### src/rtl/csr_pkg.sv
// Shared definitions for the machine-mode CSR unit: addresses, op encoding,
// and mstatus bit positions.
package csr_pkg;

  typedef enum logic [1:0] {
    CSR_NONE = 2'b00,
    CSR_RW   = 2'b01,
    CSR_RS   = 2'b10,
    CSR_RC   = 2'b11
  } csr_op_t;

  // Read/write machine CSRs
  localparam logic [11:0] CSR_MSTATUS   = 12'h300;
  localparam logic [11:0] CSR_MTVEC     = 12'h305;
  localparam logic [11:0] CSR_MSCRATCH  = 12'h340;
  localparam logic [11:0] CSR_MEPC      = 12'h341;
  localparam logic [11:0] CSR_MCAUSE    = 12'h342;
  localparam logic [11:0] CSR_MTVAL     = 12'h343;
  localparam logic [11:0] CSR_MCYCLE    = 12'hB00;
  localparam logic [11:0] CSR_MINSTRET  = 12'hB02;
  localparam logic [11:0] CSR_MCYCLEH   = 12'hB80;
  localparam logic [11:0] CSR_MINSTRETH = 12'hB82;

  // Read-only CSRs
  localparam logic [11:0] CSR_MISA      = 12'h301;
  localparam logic [11:0] CSR_MVENDORID = 12'hF11;
  localparam logic [11:0] CSR_MARCHID   = 12'hF12;
  localparam logic [11:0] CSR_MIMPID    = 12'hF13;
  localparam logic [11:0] CSR_MHARTID   = 12'hF14;
  localparam logic [11:0] CSR_CYCLE     = 12'hC00;
  localparam logic [11:0] CSR_INSTRET   = 12'hC02;
  localparam logic [11:0] CSR_CYCLEH    = 12'hC80;
  localparam logic [11:0] CSR_INSTRETH  = 12'hC82;

  // mstatus fields that exist in this implementation
  localparam int MSTATUS_MIE    = 3;
  localparam int MSTATUS_MPIE   = 7;
  localparam int MSTATUS_MPP_LO = 11;
  localparam int MSTATUS_MPP_HI = 12;

endpackage

### src/rtl/csr_counter64.sv
// 64-bit free-running counter with an increment enable and independent
// low/high 32-bit write strobes (both strobes together = full 64-bit write).
module csr_counter64 (
  input  logic        clk,
  input  logic        reset_n,
  input  logic        inc,
  input  logic        wr_lo,
  input  logic        wr_hi,
  input  logic [63:0] wdata,
  output logic [63:0] count
);

  logic [63:0] count_next;

  // A write wins over the increment; a half-write freezes the other half.
  always_comb begin
    count_next = count + 64'(inc);
    if (wr_lo || wr_hi) begin
      count_next = count;
      if (wr_lo) count_next[31:0]  = wdata[31:0];
      if (wr_hi) count_next[63:32] = wdata[63:32];
    end
  end

  // Counter register, wraps naturally at 2^64.
  always_ff @(posedge clk or negedge reset_n) begin
    if (!reset_n) count <= '0;
    else          count <= count_next;
  end

endmodule

### src/rtl/csr_unit.sv
// Machine-mode CSR file: CSRRW/CSRRS/CSRRC access, WARL masking, trap entry,
// mret, and the cycle/instret counters. Reads are combinational and always
// return the pre-write value; all state updates land on the next rising edge.
module csr_unit
  import csr_pkg::*;
#(
  parameter int           N         = 64,
  parameter logic [N-1:0] HARTID    = '0,
  parameter logic [N-1:0] MISA      = {(N == 64) ? 2'b10 : 2'b01, {(N-11){1'b0}}, 9'h100},
  parameter logic [N-1:0] RESET_VEC = '0
) (
  input  logic         clk,
  input  logic         reset_n,
  input  logic [1:0]   csr_op,
  input  logic [11:0]  csr_addr,
  input  logic [N-1:0] csr_wdata,
  input  logic         csr_src_zero,
  output logic [N-1:0] csr_rdata,
  output logic         csr_illegal,
  input  logic         instr_retire,
  input  logic         trap_valid,
  input  logic [N-1:0] trap_cause,
  input  logic [N-1:0] trap_pc,
  input  logic [N-1:0] trap_val,
  input  logic         mret,
  output logic [N-1:0] trap_vector,
  output logic [N-1:0] epc_out,
  output logic         mie_out
);

  csr_op_t      op;
  logic         mie, mpie;
  logic [N-1:0] mtvec, mscratch, mepc, mcause, mtval;
  logic [63:0]  mcycle, minstret;
  logic [N-1:0] mstatus_rd;
  logic         addr_known, addr_ro, write_req, we;
  logic [N-1:0] wval;
  logic [63:0]  cnt_wdata;
  logic         cyc_wr_lo, cyc_wr_hi, ins_wr_lo, ins_wr_hi;

  assign op = csr_op_t'(csr_op);

  // mstatus view: only MIE/MPIE are stored, MPP is hardwired to M-mode.
  always_comb begin
    mstatus_rd = '0;
    mstatus_rd[MSTATUS_MIE]  = mie;
    mstatus_rd[MSTATUS_MPIE] = mpie;
    mstatus_rd[MSTATUS_MPP_HI:MSTATUS_MPP_LO] = 2'b11;
  end

  // Read mux and address classification (known / read-only).
  always_comb begin
    csr_rdata  = '0;
    addr_known = 1'b1;
    addr_ro    = 1'b0;
    case (csr_addr)
      CSR_MSTATUS:   csr_rdata = mstatus_rd;
      CSR_MTVEC:     csr_rdata = mtvec;
      CSR_MSCRATCH:  csr_rdata = mscratch;
      CSR_MEPC:      csr_rdata = mepc;
      CSR_MCAUSE:    csr_rdata = mcause;
      CSR_MTVAL:     csr_rdata = mtval;
      CSR_MCYCLE:    csr_rdata = N'(mcycle);
      CSR_MINSTRET:  csr_rdata = N'(minstret);
      CSR_MCYCLEH:   if (N == 32) csr_rdata = N'(mcycle[63:32]);   else addr_known = 1'b0;
      CSR_MINSTRETH: if (N == 32) csr_rdata = N'(minstret[63:32]); else addr_known = 1'b0;
      CSR_MISA:      begin csr_rdata = MISA;   addr_ro = 1'b1; end
      CSR_MVENDORID, CSR_MARCHID, CSR_MIMPID: addr_ro = 1'b1;
      CSR_MHARTID:   begin csr_rdata = HARTID; addr_ro = 1'b1; end
      CSR_CYCLE:     begin csr_rdata = N'(mcycle);   addr_ro = 1'b1; end
      CSR_INSTRET:   begin csr_rdata = N'(minstret); addr_ro = 1'b1; end
      CSR_CYCLEH: begin
        addr_ro = 1'b1;
        if (N == 32) csr_rdata = N'(mcycle[63:32]); else addr_known = 1'b0;
      end
      CSR_INSTRETH: begin
        addr_ro = 1'b1;
        if (N == 32) csr_rdata = N'(minstret[63:32]); else addr_known = 1'b0;
      end
      default:       addr_known = 1'b0;
    endcase
  end

  // RS/RC with a zero source is a pure read; RW always writes.
  assign write_req   = (op == CSR_RW) || !csr_src_zero;
  assign csr_illegal = (op != CSR_NONE) && (!addr_known || (addr_ro && write_req));
  assign we          = (op != CSR_NONE) && write_req && !csr_illegal && !trap_valid;

  // New value from the old value and the operation.
  always_comb begin
    case (op)
      CSR_RS:  wval = csr_rdata | csr_wdata;
      CSR_RC:  wval = csr_rdata & ~csr_wdata;
      default: wval = csr_wdata;
    endcase
  end

  // Counter write strobes; for N=64 the low address writes all 64 bits.
  assign cnt_wdata = (N == 64) ? 64'(wval) : {2{32'(wval)}};
  assign cyc_wr_lo = we && (csr_addr == CSR_MCYCLE);
  assign cyc_wr_hi = we && ((N == 64) ? (csr_addr == CSR_MCYCLE) : (csr_addr == CSR_MCYCLEH));
  assign ins_wr_lo = we && (csr_addr == CSR_MINSTRET);
  assign ins_wr_hi = we && ((N == 64) ? (csr_addr == CSR_MINSTRET) : (csr_addr == CSR_MINSTRETH));

  csr_counter64 u_mcycle (
    .clk     (clk),
    .reset_n (reset_n),
    .inc     (1'b1),
    .wr_lo   (cyc_wr_lo),
    .wr_hi   (cyc_wr_hi),
    .wdata   (cnt_wdata),
    .count   (mcycle)
  );

  csr_counter64 u_minstret (
    .clk     (clk),
    .reset_n (reset_n),
    .inc     (instr_retire),
    .wr_lo   (ins_wr_lo),
    .wr_hi   (ins_wr_hi),
    .wdata   (cnt_wdata),
    .count   (minstret)
  );

  // CSR state: trap entry beats mret, mret beats a software mstatus write.
  always_ff @(posedge clk or negedge reset_n) begin
    if (!reset_n) begin
      mie      <= 1'b0;
      mpie     <= 1'b0;
      mtvec    <= RESET_VEC;
      mscratch <= '0;
      mepc     <= '0;
      mcause   <= '0;
      mtval    <= '0;
    end else if (trap_valid) begin
      mepc   <= {trap_pc[N-1:2], 2'b00};
      mcause <= trap_cause;
      mtval  <= trap_val;
      mpie   <= mie;
      mie    <= 1'b0;
    end else begin
      if (we) begin
        case (csr_addr)
          CSR_MSTATUS: begin
            mie  <= wval[MSTATUS_MIE];
            mpie <= wval[MSTATUS_MPIE];
          end
          CSR_MTVEC:    mtvec    <= {wval[N-1:2], wval[1] ? 2'b00 : wval[1:0]};
          CSR_MSCRATCH: mscratch <= wval;
          CSR_MEPC:     mepc     <= {wval[N-1:2], 2'b00};
          CSR_MCAUSE:   mcause   <= wval;
          CSR_MTVAL:    mtval    <= wval;
          default: ;
        endcase
      end
      if (mret) begin
        mie  <= mpie;
        mpie <= 1'b1;
      end
    end
  end

  // Redirect target: vectored mode offsets interrupts by 4 * cause code.
  always_comb begin
    trap_vector = {mtvec[N-1:2], 2'b00};
    if (mtvec[1:0] == 2'b01 && trap_cause[N-1])
      trap_vector = {mtvec[N-1:2], 2'b00} + {trap_cause[N-3:0], 2'b00};
  end

  assign epc_out = mepc;
  assign mie_out = mie;

endmodule

### config.mk
export PLATFORM = asap7
export DESIGN_NAME = csr_unit
export DESIGN_NICKNAME = d
export VERILOG_FILES = /design/src/rtl/csr_pkg.sv /design/src/rtl/csr_counter64.sv /design/src/rtl/csr_unit.sv
export SDC_FILE = /design/constraint.sdc
export NUM_CORES = 1
export LEC_CHECK = 0
export BUFFER_PORTS_ARGS = -buffer_cell BUFx2_ASAP7_75t_R
export CORE_MARGIN = 1.5
export CORE_UTILIZATION = 54
export CORNER = WC
export CTS_CLUSTER_DIAMETER = 15
export DETAILED_ROUTE_END_ITERATION = 16
export GPL_TIMING_DRIVEN = 0
export PLACE_DENSITY = 0.85
export SLEW_MARGIN = 15
export SYNTH_ARGS = -nofsm -noshare
export SYNTH_HDL_FRONTEND = slang
export SYNTH_SLANG_ARGS = --single-unit
### constraint.sdc
# times in ps, capacitances in fF
create_clock -name clk -period 769 [get_ports clk]
set_clock_uncertainty 5 [all_clocks]
set_input_delay 38.45 -clock clk [delete_from_list [all_inputs] [get_ports clk]]
set_output_delay 38.45 -clock clk [all_outputs]
set_load 2 [all_outputs]
==> flow_summary.toml, run 1 <==
[worst_setup_path]
r2r-start = "u_minstret.count[12]"
rrSetupSlack_ps = -35
startpoint_type = "register"
r2r_cells = 11
endpoint_kind = "output port"
reg2reg_to = "u_minstret.count[62]"
path_class = "reg -> out"
cp_max_fo = 4
required_ps = 726
arrival_ps = 845

[clock_network]
cts_buffers = 25
cts.path.max_buffers = 3
clkLatencyLatePin_ps = 148
cts_root_buf = "BUFx8"
clk_pin_slew_ps = 25
cts_htree_levels = 1
cts_tree = "done"
clock_sinks = 447

[timing]
layout_min_cycle_time_ps = 888
fin_crit_sh_pct = 115
max_freq_ghz = 1.13
relSlewSlack_pct = 21.2
setup_ws_ps = -119
worstMarginPinSlew_ps = 252
holdWs_ps = -0.295
setup_viol = 56
rsz0062_at_grt = "yes"
finalHoldViolations = 1
final_max_slew_viol_count = 0

[worst_hold_path]
min_from = "trap_cause[43]"
hold_path_class = "in -> reg"
hold_end = "mcause[43]"
hold_depth = 4

[floorplan]
io_pins = 470
die_y_um = 33.3
num_rows = 111
core-area_um2 = 908
die-area_mm2 = 0.00111
initial_utilization_pct = 54.7
die_w_um = 33.3

[synthesis]
synthCells = 3785
synthFlopType = "DFFASRHQNx1"
synth_top_area_share_pct = 34.1
synth_cell_types = 52
synth.area.top_cells = "DFFASRHQNx1, AO21x1, AND2x2, NAND2x1, OA21x2"
yosysTopAreaCell = "DFFASRHQNx1"
ys_ff_latch = 447
yosysWarnings = 1
synth_area_um2 = 497
yosysSeqAreaShare_pct = 34.1
syn_area_per_cell_um2 = 0.131
ys_async_sr_fraction_pct = 100

[detailed_routing]
dr_wl_m4_mm = 4.60
firstDrtPassIters = 5
drc = 0
dr.first_iter.drc_count = 1633
m2Wirelength_mm = 4.73
routed_wl_mm = 19.8
postRouteAntennaNets = 0
routedWlPerCell_um = 3.48
via_per_inst = 8.67
m3_length_mm = 9.00
via_count = 49400

[grt]
grt_pass1_vias = 42600
grt_max_degree = 63
grt_pass1_wl_mm = 27.1
grt_use_total_pct = 20.3
grt_overflow = 0

[status]
violations = "negative hold slack, negative setup slack"
status = "finished with violations"

[layout]
antenna_cells = 0
drive_above_1_share_pct = 48.9
area_delta_synth_final_pct = 26.1
nets = 5682
post-route-util_pct = 69.0

[power]
peakVddDrop_mv = 1.79
p_per_area_mw_per_mm2 = 2070
p_leak_nw = 7420

[place]
hpwl_mm = 14.7
io_buffers = 450
gp_congestion = 0.671

[run]
drv_cap = 0
-- synth_stat cells (3+ instances only) --
master	count
OAI22x1	33
AO222x2	3
NAND3x1	51
BUFx6f	3
AOI211x1	6
BUFx2	249
MAJx2	22
AO22x1	11
AO221x1	27
OR4x1	47
NAND2x1	303
OA222x2	62
INVx1	268
OR3x1	106
DFFASRHQNx1	447
OR4x2	11
XOR2x2	72
XNOR2x2	145
OAI21x1	48
NOR2x1	85
OR2x2	110
AND3x1	227
AO32x1	11
AO21x1	561
OA31x2	4
AO31x2	4
OA22x2	94
OA211x2	75
NOR3x1	4
AND4x1	19
AO211x2	4
AOI221x1	4
AND2x2	331
AOI21x1	48
OA21x2	246
OR5x1	23
-- state kept, by name, indices dropped and copies added (netlist names) --
register / flops
mscratch: 64
mpie: 1
mtval: 64
u_mcycle.count: 64
u_minstret.count: 64
mtvec: 63
epc_out: 62
mcause: 64
mie_out: 1
-- report_power, final --
part,switching (mW),internal (mW)
Sequential,0.0370,0.472
Combinational,0.191,0.197
Clock,0.197,0.198
-- layout make-up --
| type | count | area [um2] |
|---|---|---|
| buffer | 249 | 18.6 |
| clock buffer | 37 | 9.16 |
| clock inverter | 7 | 0.656 |
| fill | 4186 | 282 |
| inverter | 269 | 11.8 |
| multi-input combinational | 2813 | 297 |
| sequential | 447 | 169 |
| tap | 278 | 8.11 |
| tie | 451 | 19.7 |
| timing repair buffer | 1149 | 91.6 |
-- worst max-delay path by stage --
stage	slack (ps)	start	endpoint
final	-119	mtvec[3]	trap_vector[63]
after global placement	-742	reset_n	mcause[60]
after floorplan	-64	u_minstret.count[12]	u_minstret.count[60]
after CTS	-106	mtvec[3]	trap_vector[63]
after detailed placement	-113	u_minstret.count[12]	u_minstret.count[60]
after global routing	-127	mtvec[2]	trap_vector[60]
-- what timing repair did --
| action | in CTS | in global routing |
|---|---|---|
| hold endpoints to repair | 529 | 2 |
| hold buffers | 561 | 2 |
| setup endpoints to repair | 66 | 66 |
| setup buffers | 104 | 27 |
| pin swaps | 119 | 75 |
-- cells by family (layout without fill, tap and decap cells) --
| group | Yosys count | in the layout | synth area share (%) |
|---|---|---|---|
| AO/OA/AOI/OAI | 1246 | 1246 | 27.4 |
| flip-flops | 447 | 447 | 34.1 |
| other | 2 | 451 | 0.0176 |
| XOR/XNOR | 217 | 217 | 7.01 |
| buffers and inverters | 523 | 1711 | 6.19 |
| adder cells (fa/ha/maj) | 23 | 23 | 0.622 |
| AND/OR/NAND/NOR | 1327 | 1327 | 24.7 |
-- through the flow --
stage	cell area [um2]	total power, mW	instances	setup slack [ps]	TNS (ps)
global route	626	1.31	5700	-127	-4727
finish	626	1.30	5700	-119	-4333
global placement	557	0.839	4962	-742	-313897
detailed placement	561	0.837	4970	-113	-1952
floorplan	516	0.736	4234	-63.7	-149
CTS	624	1.27	5675	-106	-3486
-- metal layers --
| layer | part of all wire, % | track usage [%] | up-vias |
|---|---|---|---|
| M7 | 0 | 0 | - |
| M6 | 0.60 | 0.470 | 0 |
| M1 | - | - | 16000 |
| M3 | 45 | 39.7 | 6833 |
| M5 | 6.9 | 8.09 | 95 |
| M2 | 24 | 40.4 | 25300 |
| M4 | 23 | 12.0 | 1149 |
-- placed cells by master (no fill, tap or decap), types with 12 or more instances in the layout --
cell / n
BUFx2: 1292
BUFx3: 39
OR2x2: 110
AOI21x1: 48
OR5x1: 23
OR4x1: 46
MAJx2: 22
DFFASRHQNx1: 447
OR4x2: 12
INVx1: 266
TIEHIx1: 447
OA222x2: 62
XOR2x2: 72
OAI22x1: 33
AND4x1: 19
NAND2x1: 302
AO21x1: 557
BUFx6f: 61
NOR2x1: 85
NAND3x1: 51
BUFx16f: 23
AND3x1: 226
OA211x2: 75
OA22x2: 94
OAI21x1: 48
XNOR2x2: 145
OA21x2: 246
AND2x2: 325
AO221x1: 26
OR3x1: 104
-- worst max-delay path, stage by stage (launching register included) --
cell	delay, ps
DFFASRHQNx1	102
BUFx3	41
OA211x2	56
OR4x1	86
AOI21x1	63
AOI211x1	59
OA221x2	76
OR3x1	58
AND3x1	33
NOR3x1	23
XNOR2x2	64
BUFx6f	29
Note: power is estimated with default switching activity, not from simulation.
==> inputs of run 2 (changes only) <==
--- a/config.mk
+++ b/config.mk
@@ -7,12 +7,12 @@
 export LEC_CHECK = 0
 export BUFFER_PORTS_ARGS = -buffer_cell BUFx2_ASAP7_75t_R
 export CORE_MARGIN = 1.5
-export CORE_UTILIZATION = 54
+export CORE_UTILIZATION = 25
 export CORNER = WC
 export CTS_CLUSTER_DIAMETER = 15
 export DETAILED_ROUTE_END_ITERATION = 16
 export GPL_TIMING_DRIVEN = 0
-export PLACE_DENSITY = 0.85
+export PLACE_DENSITY = 0.5
 export SLEW_MARGIN = 15
 export SYNTH_ARGS = -nofsm -noshare
 export SYNTH_HDL_FRONTEND = slang
==> run 2 against run 1 <==
The run ends with negative setup slack unresolved. Cell area down 0.38%. Sequential share of layout area up 0.10 points. Fmax up 2.7%. Worst setup slack better by 24 ps. Utilization down 37 points. Flip-flop and latch count unchanged. Wire length up 19%. Highest routed layer is now M7.
==> flow_summary.toml, run 2 (synthesis results as in run 1) <==
[worst_setup_path]
endpoint_kind = "output port"
path_class = "reg -> out"
arrival_ps = 821
required_ps = 726
startpoint_type = "register"
cp_max_fo = 4

[timing]
relSlewSlack_pct = 16.8
layout_min_cycle_time_ps = 865
setup_ws_ps = -95.6
finalHoldViolations = 0
max_freq_ghz = 1.16
fin_crit_sh_pct = 112
holdWs_ps = 6.43
tns_ps = -2547
worstMarginPinSlew_ps = 266
setup_viol = 57
rsz0062_at_grt = "yes"
final_max_slew_viol_count = 0

[layout]
nFillCells = 9594
nets = 5514
area_delta_synth_final_pct = 25.6
post-route-util_pct = 31.6
antenna_cells = 0
finalNonFillerCells = 5667
final_common_cell = "BUFx2"
most-common-layout-cells = "BUFx2, AO21x1, DFFASRHQNx1, TIEHIx1, AND2x2"
drive_above_1_share_pct = 47.4

[detailed_routing]
routed_wl_mm = 23.5
drc = 0
via_per_inst = 8.41
via_count = 47700
firstDrtPassIters = 4
dr.first_iter.drc_count = 1102
postRouteAntennaNets = 0
routedWlPerCell_um = 4.15

[clock_network]
cts_root_buf = "BUFx16f"
cts_htree_levels = 1
clk_pin_slew_ps = 23
cts_tree = "done"
cts.path.max_buffers = 3
cts_buffers = 28
clock_sinks = 447
clkLatencyLatePin_ps = 126

[status]
violations = "negative setup slack"
status = "finished with violations"

[power]
peakVddDrop_mv = 2.59
p_per_area_mw_per_mm2 = 2310
power_mw = 1.44
p_leak_nw = 7420

[floorplan]
die_w_um = 47.6
num_rows = 164
die-area_mm2 = 0.00226
core-area_mm2 = 0.00197
initial_utilization_pct = 25.2
die_y_um = 47.6
io_pins = 470

[grt]
grt_overflow = 0
grt_pass1_vias = 39300
grt_use_total_pct = 11.8
grt_max_degree = 62
use_m3_pct = 23.9
m2_usage_pct = 26.5
grt_pass1_wl_mm = 30.7
use_m4_pct = 4.21
top_usage_layer = "M2"

[worst_hold_path]
hold_path_class = "in -> reg"

[place]
io_buffers = 450
hpwl_mm = 18.7
dp.cells = 5105
gp_congestion = 0.645

[run]
drv_cap = 0
[run 2: cell types whose count changed in the layout (fill, tap and decap cells not counted), sizes merged]
cell,change
CKINVDC,+2
INV,-3
BUF,-165
[run 2: stage by stage]
stage / cell area [um2] / setup WS (ps)
floorplan: 516 / -63.7
global placement: 561 / -893
detailed placement: 565 / -114
CTS: 621 / -95.0
global route: 624 / -116
finish: 624 / -95.6
[run 2: layout make-up]
type                    count  area, um2  share of cell area [%]
multi-input cells        2813        297                    47.7
flip-flops and latches    447        169                    27.2
repair buffers            979       79.2                    12.7
tie cells                 451       19.7                    3.16
plain buffers             248       18.6                    2.98
clock buffers              43       14.7                    2.35
well taps                 411       12.0                    1.92
inverters                 269       11.8                    1.90
clock inverters             6       1.09                   0.175
[run 2: worst max-delay path, cell delays in order (launching register included)]
cell and delay, ps:
DFFASRHQNx1 111, NOR2x1 38, FAx1 45, INVx1 30
MAJx2 45, OA21x2 29, OA22x2 51, AOI221x1 44
OAI21x1 40, OA211x2 67, AO221x1 58, OR3x1 48
OA211x2 58, BUFx6f 30
[run 2: routing by layer]
layer  up-vias  wire length, um
M1       15700                -
M2       27500             8520
M3        3879            11100
M4         565             2860
M5          22              959
M6           2               74
M7           -               10
[run 2: final timing paths]
check                           depth (start not counted)  slack, ps              endpoint            startpoint
worst max register to register                         10        -39  u_minstret.count[60]  u_minstret.count[13]
worst min-delay path                                    4          6           epc_out[38]           trap_pc[38]
worst max-delay path                                   13        -96       trap_vector[60]              mtvec[2]
max in group asynchronous                               8        488            mcause[53]               reset_n
worst min register to register                          1         80             mtval[27]             mtval[27]
min in group asynchronous                               5         16    u_mcycle.count[12]               reset_n
[run 2: timing repair]
item / 4_1_cts / 5_1_grt
endpoints found under the setup margin: 64 / 65
pin swaps: 138 / 90
hold buffers: 358 / 0
setup buffers: 127 / 40
endpoints found under the hold margin: 273 / 0
[run 2: where the power goes]
part	internal [mW]	leakage, nW	switching [mW]
clock network	0.338	336	0.212
logic	0.184	5950	0.190
registers	0.473	1140	0.0377
total	0.995	7420	0.439
==> inputs of run 3 (changes only) <==
--- a/config.mk
+++ b/config.mk
@@ -5,6 +5,7 @@
 export SDC_FILE = /design/constraint.sdc
 export NUM_CORES = 1
 export LEC_CHECK = 0
+export ABC_AREA = 1
 export BUFFER_PORTS_ARGS = -buffer_cell BUFx2_ASAP7_75t_R
 export CORE_MARGIN = 1.5
 export CORE_UTILIZATION = 25
@@ -12,7 +13,6 @@
 export CTS_CLUSTER_DIAMETER = 15
 export DETAILED_ROUTE_END_ITERATION = 16
 export GPL_TIMING_DRIVEN = 0
-export PLACE_DENSITY = 0.5
 export SLEW_MARGIN = 15
 export SYNTH_ARGS = -nofsm -noshare
 export SYNTH_HDL_FRONTEND = slang
==> run 3 against run 2 <==
Sequential power fell by 10%. Sequential share of layout area decreased by 4.3 points. The run still ends with negative setup slack unresolved. Critical path type unchanged. Cell area up 19%. Die area grew 22%. Wire length rose by 16%. Flip-flop and latch count unchanged.
==> flow_summary.toml, run 3 <==
[clock_network]
cts_htree_levels = 1
clock_sinks = 447
cts_tree = "done"
cts.path.max_buffers = 3
clk_pin_slew_ps = 24
cts_root_buf = "BUFx16f"
cts_buffers = 26
clkLatencyLatePin_ps = 124

[timing]
worstMarginPinSlew_ps = 277
max_freq_ghz = 1.30
finalHoldViolations = 0
tns_ps = -1.58
setup_viol = 2
rsz0062_at_grt = "yes"
layout_min_cycle_time_ps = 771
relSlewSlack_pct = 13.3
final_max_slew_viol_count = 0
setup_ws_ps = -1.55
fin_crit_sh_pct = 100

[grt]
top_usage_layer = "M2"
use_m3_pct = 22.2
grt_overflow = 0
grt_pass1_wl_mm = 36.0
grt_max_degree = 59
use_m4_pct = 5.13
grt_pass1_vias = 47900
m2_usage_pct = 24.1
grt_use_total_pct = 11.4

[synthesis]
synthXorXnorAreaFrac_pct = 5.10
synthFlopType = "DFFASRHQNx1"
yosysTopAreaCell = "DFFASRHQNx1"
synth.area.top_cells = "DFFASRHQNx1, NAND2x1, NOR2x1, AOI21x1, OAI21x1"
synth_comb_area_leader = "simple AND/OR/NAND/NOR gates"
yosysWarnings = 1
synth_cell_types = 38
synth_area_um2 = 613
yosys-top-cells-count = "NAND2x1, INVx1, NOR2x1, DFFASRHQNx1, AOI21x1"
synthCells = 5317
syn_area_per_cell_um2 = 0.115
synth-adder-area-share_pct = 0.311
ys_async_sr_fraction_pct = 100
synthSimpleGateAreaFrac_pct = 37.6
ys_ff_latch = 447
yosysMostFrequentCell = "NAND2x1"
synth_compound_gate_area_share_pct = 20.9
yosysSeqAreaShare_pct = 27.6
synth_top_area_share_pct = 27.6

[worst_hold_path]
hold_path_class = "in -> reg"
min_from = "csr_wdata[59]"
hold_depth = 6

[layout]
area_delta_synth_final_pct = 20.7
final_common_cell = "NAND2x1"
nets = 7100
drive_above_1_share_pct = 27.9
finalNonFillerCells = 7300
most-common-layout-cells = "NAND2x1, BUFx2, INVx1, NOR2x1"
post-route-util_pct = 30.3
design_area_um2 = 740
antenna_cells = 0

[worst_setup_path]
rrSetupSlack_ps = -0.04
endpoint_kind = "output port"
path_cells = "NOR2x2 > FAx1 > INVx1 > NAND3x1 > AOI21x1 > AOI21x1 > OAI21x1 > AOI21x1 > BUFx3 > OAI21x1 > XOR2x2 > AO21x1 > BUFx3"
endpoint = "trap_vector[36]"
startpoint_type = "register"
cp_max_fo = 3
arrival_ps = 727
r2r-start = "u_mcycle.count[0]"
worst_path_largest_cell_delay_ps = 113
cp_common_cell = "AOI21x1"
required_ps = 726
cp-startpoint = "mtvec[2]"
reg2reg_to = "u_mcycle.count[59]"
path_class = "reg -> out"
slowest_stage = "DFFASRHQNx1"
r2r_cells = 11

[floorplan]
num_rows = 183
die-area_mm2 = 0.00276
core-area_mm2 = 0.00245
die_y_um = 52.5
initial_utilization_pct = 25.1
die_w_um = 52.5
io_pins = 470

[detailed_routing]
routed_wl_mm = 27.4
m3_length_mm = 12.5
firstDrtPassIters = 6
routedWlPerCell_um = 3.75
drc = 0
via_count = 55700
dr_wl_m4_mm = 4.04
dr.first_iter.drc_count = 993
m2Wirelength_mm = 9.04
via_per_inst = 7.63
postRouteAntennaNets = 0

[status]
status = "finished with violations"
violations = "negative setup slack"

[place]
dp.cells = 6693
gp_congestion = 0.662
place_area_um2 = 684
hpwl_mm = 22.8
io_buffers = 461

[power]
p_int_mw = 0.876
p_leak_nw = 8470
power_mw = 1.36
power_frac_comb_pct = 27.6
seqPwrFrac_pct = 33.8
switching_share_pct = 34.9
p_clk_share_pct = 38.6
p_per_area_mw_per_mm2 = 1830
switchingPower_mw = 0.474
peakVddDrop_mv = 1.97

[run]
drv_cap = 0
run 3: cell types whose count changed in the layout (fill, tap and decap cells not counted), moves of 72 or more:
cell and delta:
NAND2x1 +934, INVx1 +547, NOR2x1 +525, AO21x1 -412, AOI21x1 +373, OAI21x1 +371, OA21x2 -195, AND3x1 -134
OA22x2 -93, OR3x1 -88, XNOR2x2 -85, BUFx2 +77, OA211x2 -75, AND2x2 -72
run 3: worst min-delay path by stage:
| stage | to |
|---|---|
| after detailed placement | epc_out[18] |
| after CTS | mcause[20] |
| final | mcause[59] |
| after floorplan | epc_out[10] |
| after global routing | u_minstret.count[21] |
| after global placement | epc_out[17] |
run 3: logic make-up after synthesis:
kind of cell / count (synthesis)
AND/OR/NAND/NOR: 2500
AO/OA/AOI/OAI: 1117
buffers and inverters: 1042
flip-flops: 447
XOR/XNOR: 195
adder cells (fa/ha/maj): 14
other: 2
run 3: layer usage:
metal / up-vias / part of all wire, %
M5: 31 / 6.5
M4: 817 / 15
M6: 10 / 0.16
M1: 19100 / -
M7: - / 0.10
M3: 4777 / 46
M2: 31000 / 33
run 3: area by class of cell:
class	count	area, um2
multi-input cells	3826	392
repair buffers	1029	78.7
fillers	11600	1710
clock inverters	10	1.39
plain buffers	214	15.9
inverters	828	36.5
flip-flops and latches	447	169
clock buffers	37	13.1
well taps	458	13.4
tie cells	451	19.7
run 3: what timing repair did:
item                                   4_1_cts  5_1_grt
hold buffers                               483        0
pin swaps                                   10       27
setup endpoints to repair                   46       42
endpoints found under the hold margin      350        0
setup buffers                               38       39
cloned                                       0        0
run 3: power groups by stage:
| stage | logic, mW | clock network [mW] | registers (mW) |
|---|---|---|---|
| 4_1_cts | 0.370 | 0.521 | 0.459 |
| 6_report | 0.375 | 0.524 | 0.459 |
| 3_3_place_gp | 0.323 | 0 | 0.475 |
| 3_5_place_dp | 0.330 | 0 | 0.468 |
| 2_1_floorplan | 0.230 | 0 | 0.462 |
| 5_1_grt | 0.390 | 0.536 | 0.461 |
run 3: critical path, delay by kind of cell, from the launching register on:
kind	cells	cell delay, ps
XOR/XNOR	1	51
AND/OR/NAND/NOR	2	78
adder cells (fa/ha/maj)	1	38
buffers and inverters	3	104
flip-flops	1	113
AO/OA/AOI/OAI	6	215
run 3: through the flow:
stage	setup slack [ps]	hold slack, ps
2_1_floorplan	160	5.20
3_3_place_gp	-894	73.3
3_5_place_dp	-58.1	54.5
4_1_cts	-10.8	0.0461
5_1_grt	-22.0	4.05
6_report	-1.55	6.54
